<file path="src/rtl/mem_req_arbiter.sv">
// Two-requester arbiter that issues one AXI4 burst at a time, with alternating priority on contention.
// Optional watchdog: define MEM_ARB_TIMEOUT_EN to abort a burst that stalls for TIMEOUT cycles.
module mem_req_arbiter #(
    parameter int unsigned ADDR_WIDTH     = 32,
    parameter int unsigned AXI_ID_WIDTH   = 4,
    parameter int unsigned AXI_DATA_WIDTH = 32,
    parameter int unsigned TIMEOUT        = 1024
) (
    input  logic                          clk_i,
    input  logic                          rst_ni,
    // requester command ports
    input  logic [1:0]                    req_valid_i,
    output logic [1:0]                    req_ready_o,
    input  logic [1:0]                    req_we_i,
    input  logic [2*ADDR_WIDTH-1:0]       req_addr_i,
    input  logic [15:0]                   req_len_i,
    // requester write data
    input  logic [2*AXI_DATA_WIDTH-1:0]   wr_data_i,
    input  logic [1:0]                    wr_valid_i,
    output logic [1:0]                    wr_ready_o,
    // requester read return
    output logic [AXI_DATA_WIDTH-1:0]     rd_data_o,
    output logic [1:0]                    rd_valid_o,
    output logic [1:0]                    rd_last_o,
    input  logic [1:0]                    rd_ready_i,
    output logic [1:0]                    done_o,
    output logic                          err_timeout_o,
    // AXI AW
    output logic [AXI_ID_WIDTH-1:0]       axi_awid_o,
    output logic [ADDR_WIDTH-1:0]         axi_awaddr_o,
    output logic [7:0]                    axi_awlen_o,
    output logic [2:0]                    axi_awsize_o,
    output logic [1:0]                    axi_awburst_o,
    output logic                          axi_awvalid_o,
    input  logic                          axi_awready_i,
    // AXI W
    output logic [AXI_DATA_WIDTH-1:0]     axi_wdata_o,
    output logic [AXI_DATA_WIDTH/8-1:0]   axi_wstrb_o,
    output logic                          axi_wlast_o,
    output logic                          axi_wvalid_o,
    input  logic                          axi_wready_i,
    // AXI B
    input  logic [AXI_ID_WIDTH-1:0]       axi_bid_i,
    input  logic [1:0]                    axi_bresp_i,
    input  logic                          axi_bvalid_i,
    output logic                          axi_bready_o,
    // AXI AR
    output logic [AXI_ID_WIDTH-1:0]       axi_arid_o,
    output logic [ADDR_WIDTH-1:0]         axi_araddr_o,
    output logic [7:0]                    axi_arlen_o,
    output logic [2:0]                    axi_arsize_o,
    output logic [1:0]                    axi_arburst_o,
    output logic                          axi_arvalid_o,
    input  logic                          axi_arready_i,
    // AXI R
    input  logic [AXI_ID_WIDTH-1:0]       axi_rid_i,
    input  logic [AXI_DATA_WIDTH-1:0]     axi_rdata_i,
    input  logic [1:0]                    axi_rresp_i,
    input  logic                          axi_rlast_i,
    input  logic                          axi_rvalid_i,
    output logic                          axi_rready_o
);

    localparam int unsigned STRB_WIDTH    = AXI_DATA_WIDTH / 8;
    localparam logic [2:0]  AX_SIZE       = 3'($clog2(STRB_WIDTH));
    localparam logic [1:0]  AX_BURST_INCR = 2'b01;

    typedef enum logic [2:0] {IDLE, AW, W, B, AR, R} state_e;

    typedef struct packed {
        logic                  we;
        logic [ADDR_WIDTH-1:0] addr;
        logic [7:0]            len;
    } cmd_t;

    state_e     state_q, state_d;
    cmd_t       cmd_q, cmd_d;
    logic       gnt_q, gnt_d;
    logic       last_grant_q, last_grant_d;
    logic [7:0] beat_q, beat_d;
    logic [1:0] done_q, done_d;
    logic       win;
    logic       tmo_hit;

    // On contention the requester that did not win last time gets the grant.
    assign win = (req_valid_i == 2'b11) ? ~last_grant_q : req_valid_i[1];

`ifdef MEM_ARB_TIMEOUT_EN
    logic [15:0] tmo_cnt_q, tmo_cnt_d;
    logic        err_q, err_d;

    always_comb begin
        tmo_hit   = (state_q != IDLE) && (tmo_cnt_q == 16'(TIMEOUT - 1));
        tmo_cnt_d = (state_q == IDLE) ? 16'd0 : tmo_cnt_q + 16'd1;
        err_d     = err_q | tmo_hit;
    end

    always_ff @(posedge clk_i or negedge rst_ni) begin
        if (!rst_ni) begin
            tmo_cnt_q <= 16'd0;
            err_q     <= 1'b0;
        end else begin
            tmo_cnt_q <= tmo_cnt_d;
            err_q     <= err_d;
        end
    end

    assign err_timeout_o = err_q;
`else
    logic unused_timeout;

    assign tmo_hit        = 1'b0;
    assign err_timeout_o  = 1'b0;
    assign unused_timeout = ^32'(TIMEOUT);
`endif

    always_ff @(posedge clk_i or negedge rst_ni) begin
        if (!rst_ni) begin
            state_q      <= IDLE;
            cmd_q        <= '0;
            gnt_q        <= 1'b0;
            last_grant_q <= 1'b1;
            beat_q       <= 8'd0;
            done_q       <= 2'b00;
        end else begin
            state_q      <= state_d;
            cmd_q        <= cmd_d;
            gnt_q        <= gnt_d;
            last_grant_q <= last_grant_d;
            beat_q       <= beat_d;
            done_q       <= done_d;
        end
    end

    always_comb begin
        state_d       = state_q;
        cmd_d         = cmd_q;
        gnt_d         = gnt_q;
        last_grant_d  = last_grant_q;
        beat_d        = beat_q;
        done_d        = 2'b00;
        req_ready_o   = 2'b00;
        wr_ready_o    = 2'b00;
        rd_valid_o    = 2'b00;
        rd_last_o     = 2'b00;
        axi_awvalid_o = 1'b0;
        axi_wvalid_o  = 1'b0;
        axi_bready_o  = 1'b0;
        axi_arvalid_o = 1'b0;
        axi_rready_o  = 1'b0;

        case (state_q)
            IDLE: begin
                beat_d = 8'd0;
                if (|req_valid_i) begin
                    req_ready_o[win] = 1'b1;
                    gnt_d            = win;
                    last_grant_d     = win;
                    cmd_d.we         = req_we_i[win];
                    cmd_d.addr       = win ? req_addr_i[2*ADDR_WIDTH-1:ADDR_WIDTH]
                                           : req_addr_i[ADDR_WIDTH-1:0];
                    cmd_d.len        = win ? req_len_i[15:8] : req_len_i[7:0];
                    state_d          = req_we_i[win] ? AW : AR;
                end
            end
            AW: begin
                axi_awvalid_o = 1'b1;
                if (axi_awready_i) state_d = W;
            end
            W: begin
                axi_wvalid_o      = wr_valid_i[gnt_q];
                wr_ready_o[gnt_q] = axi_wready_i;
                if (wr_valid_i[gnt_q] && axi_wready_i) begin
                    if (beat_q == cmd_q.len) state_d = B;
                    else                     beat_d  = beat_q + 8'd1;
                end
            end
            B: begin
                axi_bready_o = 1'b1;
                if (axi_bvalid_i) begin
                    done_d[gnt_q] = 1'b1;
                    state_d       = IDLE;
                end
            end
            AR: begin
                axi_arvalid_o = 1'b1;
                if (axi_arready_i) state_d = R;
            end
            R: begin
                rd_valid_o[gnt_q] = axi_rvalid_i;
                rd_last_o[gnt_q]  = axi_rlast_i;
                axi_rready_o      = rd_ready_i[gnt_q];
                if (axi_rvalid_i && rd_ready_i[gnt_q] && axi_rlast_i) begin
                    done_d[gnt_q] = 1'b1;
                    state_d       = IDLE;
                end
            end
            default: state_d = IDLE;
        endcase

        // Watchdog abort: no handshake may complete in the expiry cycle.
        if (tmo_hit) begin
            wr_ready_o    = 2'b00;
            rd_valid_o    = 2'b00;
            rd_last_o     = 2'b00;
            axi_awvalid_o = 1'b0;
            axi_wvalid_o  = 1'b0;
            axi_bready_o  = 1'b0;
            axi_arvalid_o = 1'b0;
            axi_rready_o  = 1'b0;
            done_d        = 2'b00;
            beat_d        = 8'd0;
            state_d       = IDLE;
        end
    end

    assign done_o        = done_q;
    assign rd_data_o     = axi_rdata_i;

    assign axi_awid_o    = AXI_ID_WIDTH'(gnt_q);
    assign axi_awaddr_o  = cmd_q.addr;
    assign axi_awlen_o   = cmd_q.len;
    assign axi_awsize_o  = AX_SIZE;
    assign axi_awburst_o = AX_BURST_INCR;

    assign axi_arid_o    = AXI_ID_WIDTH'(gnt_q);
    assign axi_araddr_o  = cmd_q.addr;
    assign axi_arlen_o   = cmd_q.len;
    assign axi_arsize_o  = AX_SIZE;
    assign axi_arburst_o = AX_BURST_INCR;

    assign axi_wdata_o   = gnt_q ? wr_data_i[2*AXI_DATA_WIDTH-1:AXI_DATA_WIDTH]
                                 : wr_data_i[AXI_DATA_WIDTH-1:0];
    assign axi_wstrb_o   = '1;
    assign axi_wlast_o   = (beat_q == cmd_q.len);

    // Response IDs and status codes carry no information for a single-outstanding master.
    logic unused_inputs;
    assign unused_inputs = ^{axi_bid_i, axi_bresp_i, axi_rid_i, axi_rresp_i, cmd_q.we};

endmodule

</file>
<file path="config.mk">
export PLATFORM = ihp-sg13g2
export DESIGN_NAME = mem_req_arbiter
export DESIGN_NICKNAME = d
export VERILOG_FILES = /design/src/rtl/mem_req_arbiter.sv
export SDC_FILE = /design/constraint.sdc
export NUM_CORES = 1
export LEC_CHECK = 0
export ABC_AREA = 1
export BUFFER_PORTS_ARGS = -buffer_cell sg13g2_buf_2
export CAP_MARGIN = 20
export CORE_AREA = 20 20 158 161
export CTS_CLUSTER_DIAMETER = 40
export DETAILED_ROUTE_END_ITERATION = 7
export DIE_AREA = 0 0 178 181
export PLACE_DENSITY_LB_ADDON = 0.12
export REMOVE_ABC_BUFFERS = 1
export SLEW_MARGIN = 20
export SYNTH_ARGS = -nofsm -noshare
export SYNTH_HDL_FRONTEND = slang
export SYNTH_SLANG_ARGS = --single-unit
</file>
<file path="constraint.sdc">
create_clock -name clk_i -period 1.1 [get_ports clk_i]
set_clock_uncertainty 0.15 [all_clocks]
set_input_delay 0.22 -clock clk_i [delete_from_list [all_inputs] [get_ports clk_i]]
set_output_delay 0.22 -clock clk_i [all_outputs]
set_load 0.01 [all_outputs]
</file>
==> run summary, run 1 <==
R2R depth = 9
WHS Endpoint = axi_araddr_o[0]
largest net degree at the start of global routing = 9
share of cells above drive strength 1 = 0.540
clock root buffer = buf_4
Row Count = 36
Net count, final = 1088
first-pass GRT wire length = 36300 µm
final hold viol count = 0
Required @ worst endpoint = 0.73 ns
CP arrival = 0.94 ns
CP delay by family, top = buffers and inverters
die width = 178 µm
worst min-delay path class = in -> reg
Slew Viols, Final = 0
drt via density = 4.91
vias in the first global route = 4666
CP peak stage delay = 0.21 ns
# IOs = 387
final instance area = 11800 µm²
crit path cell chain = inv_4 -> nand3_1 -> buf_4 -> buf_2 -> nor3_2 -> buf_2
First-pass DRT Iterations = 4
MaxCap Viol Count = 0
initial antenna violation count = 0
most frequent cells in the layout = buf_2, buf_1, nand2_1
pins over their fanout limit = 0
initial core utilization = 0.359
# setup viols final = 103
Syn-to-layout area delta = 75.6%
flop2flop setup slack = -0.18 ns
CTS tree = done
Seq cells post-synth = 55
hold_sp = req_addr_i[32]
mean post-synth cell area = 13.1 µm²
Cell Area, Placed = 9620 µm²
HPWL reported at the end of detailed placement = 21300 µm
cell repeated most along the worst path = buf_2
Lkg Pwr = 546 nW
initial drt markers = 215
Routed Antenna Nets = 0
Slew headroom = 0.934
DRC violations left = 0
Synth area leaders = dfrbpq_1, buf_1, nand2_1
RSZ-0062 raised after global routing = yes
period utilisation layout = 1.19
Total GRT Usage = 0.104
clock sink total = 55
synthesized area = 6740 µm²
Power Density = 1060 nW/µm²
Max VDD drop = 18.0 mV
footprint of the multi-input gates = 3180 µm²
number of buffers and inverters on the critical path = 4
H-tree depth = 3
grt ovf = 0
wl on Metal2 = 13900 µm
Routed WL per cell = 29.7 µm
R2R Path Start = gnt_q
GP Congestion = 0.614
min Tclk post-route = 1.31 ns
Metal4 WL post-DR = 134 µm
synth warn = 1
post-layout util = 0.631
later-pin clock latency in the skew report = 0.24 ns
drt total wl = 26200 µm
wire length on Metal3 = 12000 µm
vias = 4333
fillers = 973
status = finished, violations left
Startpoint Class = flop
Num CTS Buffers = 9
Core Box Area = 18700 µm²
IO buf count = 289
critical path's slowest cell = dfrbpq_2
Slew @ Worst Pin = 0.164 ns
tap cells = 0
worst setup path class = reg -> out
r2r endpoint = beat_q[5]
most common cell after layout, fill and taps aside = buf_2
Post-Synthesis Cells = 513
Die Area = 32200 µm²
Max Fclk = 0.762 GHz
Worst Hold Depth = 3
Bufs on Longest Clock Path = 2
worst-path maximum fanout = 3
synth unique cells = 29
clk slew on worst S/H paths = 0.05 ns
Worst Setup End Kind = primary output
Chip Height = 181 µm
Final Worst Setup Slack = -0.212 ns
sequential cell area = 2720 µm²
failing checks = setup timing
top cell type's share of synthesized area = 0.400
ant diodes = 0
register area share after synthesis = 0.400
biggest area consumer among synthesized cells = dfrbpq_1
==> cells by family (layout without fill, tap and decap cells) <==
logic type | Yosys count | in the layout | share of synthesized area
buffers and inverters | 176 | 527 | 0.183
muxes | 32 | 32 | 0.0862
AOI/OAI and AO/OA | 82 | 82 | 0.123
other | 2 | 21 | 0.00216
DFF | 55 | 55 | 0.400
xor gates and xnor gates | 9 | 9 | 0.0194
and+or+nand+nor | 157 | 157 | 0.186
==> per-stage QoR <==
| step | TNS, ns | std cells | power, W | hold slack (ns) | setup WS (ns) |
|---|---|---|---|---|---|
| 4_1_cts | -12.43 | 874 | 0.0123 | 0.0000519 | -0.212 |
| 3_5_place_dp | -6.93 | 810 | 0.00954 | 0.150 | -0.151 |
| 2_1_floorplan | -45.87 | 416 | 0.00659 | 0.142 | -0.691 |
| 3_3_place_gp | -5.31 | 810 | 0.00948 | 0.147 | -0.105 |
| 6_report | -12.60 | 883 | 0.0126 | 0.0138 | -0.212 |
| 5_1_grt | -19.00 | 883 | 0.0133 | 0.000505 | -0.287 |
==> power breakdown <==
group	switching (W)	internal, W	total (W)
sequential	0.000427	0.00388	0.00431
clock	0.000435	0.000305	0.000741
combinational	0.00320	0.00431	0.00751
total	0.00406	0.00849	0.0126
==> area by class of cell <==
class | instances | area share
multi-input cells | 280 | 0.269
clock buffers | 9 | 0.0110
inverters | 60 | 0.0318
repair buffers | 457 | 0.445
flip-flops and latches | 55 | 0.230
clock inverters | 1 | 0.000460
tie cells | 21 | 0.0129
==> cells in the mapped netlist <==
cell and number:
inv_2 4, nor2_2 3, nor3_1 14, buf_2 8, nor2b_2 2, inv_1 55, a21oi_2 2, nand2b_2 1
nand3_1 13, buf_4 4, buf_1 104, tiehi 1, a22oi_1 36, dfrbpq_1 55, nand2_2 5, inv_8 1
a21oi_1 38, o21ai_1 4, nor3_2 1, nand4_1 1, xnor2_1 9, a21o_1 2, tielo 1, nand2_1 95
nor2b_1 2, and2_1 1, or2_1 1, nor2_1 18, mux2_1 32
==> worst min-delay path, stage by stage <==
cell and delay [ns]:
buf_2 0.06, nand2_1 0.04, a22oi_1 0.05
==> registers in the layout, summed over array words and instances, names as in the netlist <==
name          count
beat_q            8
last_grant_q      1
gnt_q             1
done_o            2
state_q           3
axi_araddr_o     32
axi_arlen_o       8
==> repair_timing <==
action                                  4_1_cts  5_1_grt
resized for setup                           152       37
pin swaps                                    44       26
hold buffers                                 23        6
endpoints found under the setup margin      104      105
setup buffers                                35       10
hold endpoints to repair                     23        6
==> layer usage <==
layer | share of wire | up-vias | track usage
Metal1 | - | 2331 | -
Metal2 | 0.53 | 1965 | 0.245
Metal3 | 0.46 | 33 | 0.174
Metal4 | 0.0051 | 4 | 0
Metal5 | 0.0061 | - | 0.00243
==> worst max-delay path by stage <==
stage,depth (start not counted),slack (ns),to,start
after floorplan,5,-0.69,last_grant_q,req_valid_i[0]
after global placement,7,-0.11,axi_arlen_o[1],req_valid_i[0]
after detailed placement,7,-0.15,axi_arlen_o[6],req_valid_i[0]
after CTS,7,-0.21,axi_wvalid_o,state_q[0]
after global routing,6,-0.29,wr_ready_o[0],state_q[2]
final,6,-0.21,wr_ready_o[0],state_q[0]
Power figures use the tool's default switching activity.
==> run 2, diff against run 1 <==
--- a/config.mk
+++ b/config.mk
@@ -13,6 +13,7 @@
 export DETAILED_ROUTE_END_ITERATION = 7
 export DIE_AREA = 0 0 178 181
 export PLACE_DENSITY_LB_ADDON = 0.12
+export RECOVER_POWER = 25
 export REMOVE_ABC_BUFFERS = 1
 export SLEW_MARGIN = 20
 export SYNTH_ARGS = -nofsm -noshare
==> run summary, run 2 (same netlist as run 1, synthesis figures left out) <==
Row Count = 36
Worst Setup End Kind = primary output
tap cells = 0
CP arrival = 0.94 ns
MaxCap Viol Count = 0
Power Density = 1060 nW/µm²
pins over their fanout limit = 0
Required @ worst endpoint = 0.73 ns
IO buf count = 289
Worst Hold Depth = 3
clk slew on worst S/H paths = 0.05 ns
share of cells above drive strength 1 = 0.536
worst min-delay path class = in -> reg
largest net degree at the start of global routing = 9
Lkg Pwr = 547 nW
Routed Antenna Nets = 0
Routed WL per cell = 29.7 µm
Reg power frac = 0.343
min Tclk post-route = 1.31 ns
wire length on Metal3 = 12000 µm
Slew headroom = 0.928
placed insts = 810
Final Worst Setup Slack = -0.212 ns
pre-CTS setup slack = -0.151 ns
clock root buffer = buf_4
drt total wl = 26200 µm
initial drt markers = 197
Metal4 WL post-DR = 178 µm
max FFs per register = 32
Pint = 0.00849 W
grt ovf = 0
final hold viol count = 0
post-layout util = 0.629
HPWL reported at the end of detailed placement = 21300 µm
Clock Power Share = 0.059
combinational share of power = 0.598
H-tree depth = 3
DRC violations left = 0
Bufs on Longest Clock Path = 2
Num CTS Buffers = 9
Max Fclk = 0.762 GHz
initial antenna violation count = 0
Syn-to-layout area delta = 75.1%
clock sink total = 55
ant diodes = 0
RSZ-0062 raised after global routing = yes
Max VDD drop = 18.0 mV
switching share of power = 0.324
most common cell after layout, fill and taps aside = buf_2
worst setup path class = reg -> out
Total GRT Usage = 0.104
R2R depth = 9
vias in the first global route = 4666
Cell Count, Final, Fillers Out = 883
Chip Height = 181 µm
Startpoint Class = flop
period utilisation layout = 1.19
wl on Metal2 = 13900 µm
# setup viols final = 103
failing checks = setup timing
Net count, final = 1088
GP Congestion = 0.614
# IOs = 387
first-pass GRT wire length = 36300 µm
Top Metal Used = Metal5
final instance area = 11800 µm²
Die Area = 32200 µm²
die width = 178 µm
Slew Viols, Final = 0
later-pin clock latency in the skew report = 0.24 ns
Cell Area, Placed = 9620 µm²
First-pass DRT Iterations = 4
worst-path maximum fanout = 3
fillers = 977
Core Box Area = 18700 µm²
initial core utilization = 0.359
most frequent cells in the layout = buf_2, buf_1, nand2_1
drt via density = 4.92
status = finished, violations left
CTS tree = done
Psw = 0.00406 W
vias = 4340
Slew @ Worst Pin = 0.181 ns
[run 2: final timing paths]
check                                 start          endpoint  slack, ns
min in group asynchronous            rst_ni  axi_araddr_o[24]       0.24
max in group asynchronous            rst_ni  axi_araddr_o[23]       0.31
hold / removal               req_addr_i[32]   axi_araddr_o[0]       0.02
setup reg to reg                      gnt_q         beat_q[5]      -0.18
hold reg to reg            axi_araddr_o[22]  axi_araddr_o[22]       0.16
setup / recovery                 state_q[0]     wr_ready_o[0]      -0.21
[run 2: final cells by class]
cell class / count / area (µm²) / share of cell area
sequential: 55 / 2720 / 0.230
inverter: 60 / 376 / 0.0319
timing repair buffer: 457 / 5230 / 0.443
multi-input combinational: 280 / 3180 / 0.270
clock buffer: 9 / 131 / 0.0111
clock inverter: 1 / 5.44 / 0.000462
tie: 21 / 152 / 0.0129
[run 2: routing by layer]
metal / vias up / global-route usage
Metal5: - / 0.00243
Metal1: 2332 / -
Metal4: 4 / 0
Metal3: 40 / 0.174
Metal2: 1964 / 0.245
[run 2: timing repair]
action	in CTS	in global routing
resized for setup	152	37
hold buffers	23	6
setup endpoints to repair	104	105
gates cloned	0	0
endpoints found under the hold margin	23	6
setup buffers	35	10
pin swaps	44	26
[run 2: worst max-delay path: stages (launching register included)]
cell and delay, ns:
dfrbpq_2 0.21, inv_4 0.03, nand3_1 0.10, buf_4 0.11, buf_2 0.08, nor3_2 0.07, buf_2 0.10
[run 2: stage by stage]
step	TNS, ns	total power [W]	hold slack, ns
2_1_floorplan	-45.87	0.00659	0.142
3_5_place_dp	-6.93	0.00954	0.150
5_1_grt	-19.00	0.0133	0.000505
3_3_place_gp	-5.31	0.00948	0.147
6_report	-12.61	0.0126	0.0156
4_1_cts	-12.43	0.0123	0.0000519
[run 2: power by group through the flow]
| stage | Combinational (W) | Sequential [W] | Clock (W) |
|---|---|---|---|
| floorplan | 0.00189 | 0.00470 | 0 |
| global placement | 0.00519 | 0.00429 | 0 |
| detailed placement | 0.00523 | 0.00431 | 0 |
| CTS | 0.00716 | 0.00431 | 0.000783 |
| global route | 0.00802 | 0.00438 | 0.000859 |
| finish | 0.00750 | 0.00431 | 0.000741 |
==> run 3, diff against run 2 <==
--- a/config.mk
+++ b/config.mk
@@ -8,10 +8,12 @@
 export ABC_AREA = 1
 export BUFFER_PORTS_ARGS = -buffer_cell sg13g2_buf_2
 export CAP_MARGIN = 20
-export CORE_AREA = 20 20 158 161
+export CELL_PAD_IN_SITES_DETAIL_PLACEMENT = 0
+export CELL_PAD_IN_SITES_GLOBAL_PLACEMENT = 1
+export CORE_AREA = 20 20 189 192
 export CTS_CLUSTER_DIAMETER = 40
 export DETAILED_ROUTE_END_ITERATION = 7
-export DIE_AREA = 0 0 178 181
+export DIE_AREA = 0 0 209 212
 export PLACE_DENSITY_LB_ADDON = 0.12
 export RECOVER_POWER = 25
 export REMOVE_ABC_BUFFERS = 1
==> run summary, run 3 (same netlist as run 1, synthesis figures left out) <==
HPWL reported at the end of detailed placement = 22400 µm
vias = 4212
tap cells = 0
Setup TNS = -10.21 ns
Required @ worst endpoint = 0.73 ns
fillers = 1799
Startpoint Class = flop
cell repeated most along the worst path = buf_2
max FFs per register = 32
initial drt markers = 122
Hold WS = 0.0592 ns
IO buf count = 289
CTS tree = done
status = finished, violations left
R2R Path Start = state_q[2]
Routed Antenna Nets = 0
Routed WL per cell = 31.2 µm
Clock Power Share = 0.084
most common cell after layout, fill and taps aside = buf_2
largest net degree at the start of global routing = 9
MaxCap Viol Count = 0
period utilisation layout = 1.16
Slew Viols, Final = 0
First-pass DRT Iterations = 4
wl on Metal2 = 14400 µm
Syn-to-layout area delta = 72.9%
drt via density = 4.94
Die Area = 44300 µm²
final instance area = 11600 µm²
CP Capture Point = axi_wvalid_o
clock sink total = 55
Slew headroom = 0.914
share of cells above drive strength 1 = 0.562
ant diodes = 0
GP Congestion = 0.622
pre-CTS setup slack = -0.216 ns
vias in the first global route = 4665
first-pass GRT wire length = 37100 µm
clk slew on worst S/H paths = 0.03 ns
Crit. Startpoint = state_q[2]
CP peak stage delay = 0.21 ns
worst setup path class = reg -> out
Slew @ Worst Pin = 0.217 ns
final hold viol count = 0
Num CTS Buffers = 9
Worst Setup End Kind = primary output
drt total wl = 26600 µm
# setup viols final = 101
most frequent cells in the layout = buf_2, buf_1, nand2_1
pins over their fanout limit = 0
Total GRT Usage = 0.0768
Worst Hold Depth = 3
worst-path maximum fanout = 3
Reg power frac = 0.328
R2R depth = 10
post-layout util = 0.416
Power Density = 1130 nW/µm²
Bufs on Longest Clock Path = 2
DRC violations left = 0
Max Fclk = 0.786 GHz
Chip Height = 212 µm
failing checks = setup timing
later-pin clock latency in the skew report = 0.18 ns
Max VDD drop = 17.4 mV
worst min-delay path class = in -> reg
Row Count = 44
Metal4 WL post-DR = 88 µm
wire length on Metal3 = 12000 µm
Cell Area, Placed = 9780 µm²
die width = 209 µm
flop2flop setup slack = -0.13 ns
switching share of power = 0.315
grt ovf = 0
# IOs = 387
critical path's slowest cell = dfrbpq_2
RSZ-0062 raised after global routing = yes
r2r endpoint = beat_q[0]
combinational share of power = 0.587
Post-CTS Hold Buffers = 0
Core Box Area = 28000 µm²
Pint = 0.00901 W
initial antenna violation count = 0
Lkg Pwr = 1120 nW
Net count, final = 1058
CP arrival = 0.90 ns
H-tree depth = 3
initial core utilization = 0.240
Psw = 0.00415 W
min Tclk post-route = 1.27 ns
crit path cell chain = inv_8 -> nand3_1 -> buf_2 -> inv_2 -> buf_2 -> and2_1 -> buf_2
clock root buffer = buf_8
Final Worst Setup Slack = -0.172 ns
-- run 3: cell types whose count changed in the layout (fill, tap and decap cells not counted), sizes merged --
cell,before,now
dlygate4sd3,29,0
buf,437,436
-- run 3: worst min-delay path by stage --
stage,to,startpoint
floorplan,last_grant_q,last_grant_q
global placement,axi_araddr_o[4],axi_araddr_o[4]
detailed placement,last_grant_q,last_grant_q
CTS,axi_araddr_o[9],req_addr_i[41]
global route,axi_araddr_o[2],req_addr_i[34]
finish,axi_araddr_o[22],req_addr_i[54]
-- run 3: worst max-delay path, delay by kind of cell, from the launching register on --
family	cells	cell delay (ns)
buf+inv	5	0.34
flops	1	0.21
simple gates	2	0.17
-- run 3: routing by layer --
layer / vias up / share of wire / track usage
Metal1: 2271 / - / -
Metal2: 1915 / 0.54 / 0.184
Metal3: 20 / 0.45 / 0.128
Metal4: 6 / 0.0033 / 0
Metal5: - / 0.0055 / 0.00101
-- run 3: layout make-up --
| type | count | area (µm²) | share of cell area |
|---|---|---|---|
| multi-input cells | 280 | 3170 | 0.273 |
| repair buffers | 427 | 5020 | 0.431 |
| flip-flops and latches | 55 | 2710 | 0.233 |
| clock buffers | 9 | 212 | 0.0182 |
| clock inverters | 1 | 5.44 | 0.000468 |
| tie cells | 21 | 152 | 0.0131 |
| inverters | 60 | 370 | 0.0318 |
-- run 3: stage by stage --
step,std cells,power [W]
2_1_floorplan,416,0.00659
4_1_cts,841,0.0123
3_3_place_gp,807,0.00983
6_report,853,0.0132
3_5_place_dp,808,0.00986
5_1_grt,853,0.0139
-- run 3: timing repair --
item                                    in CTS  in global routing
pin swaps                                   26                 46
endpoints found under the setup margin     101                102
setup buffers                               24                 20
resized for setup                          114                 73
-- run 3: power groups by stage --
stage / Clock (W) / Combinational (W) / Sequential, W
after global placement: 0 / 0.00552 / 0.00431
after detailed placement: 0 / 0.00554 / 0.00432
final: 0.00111 / 0.00773 / 0.00432
after CTS: 0.00116 / 0.00676 / 0.00433
after floorplan: 0 / 0.00189 / 0.00470
after global routing: 0.00124 / 0.00829 / 0.00441
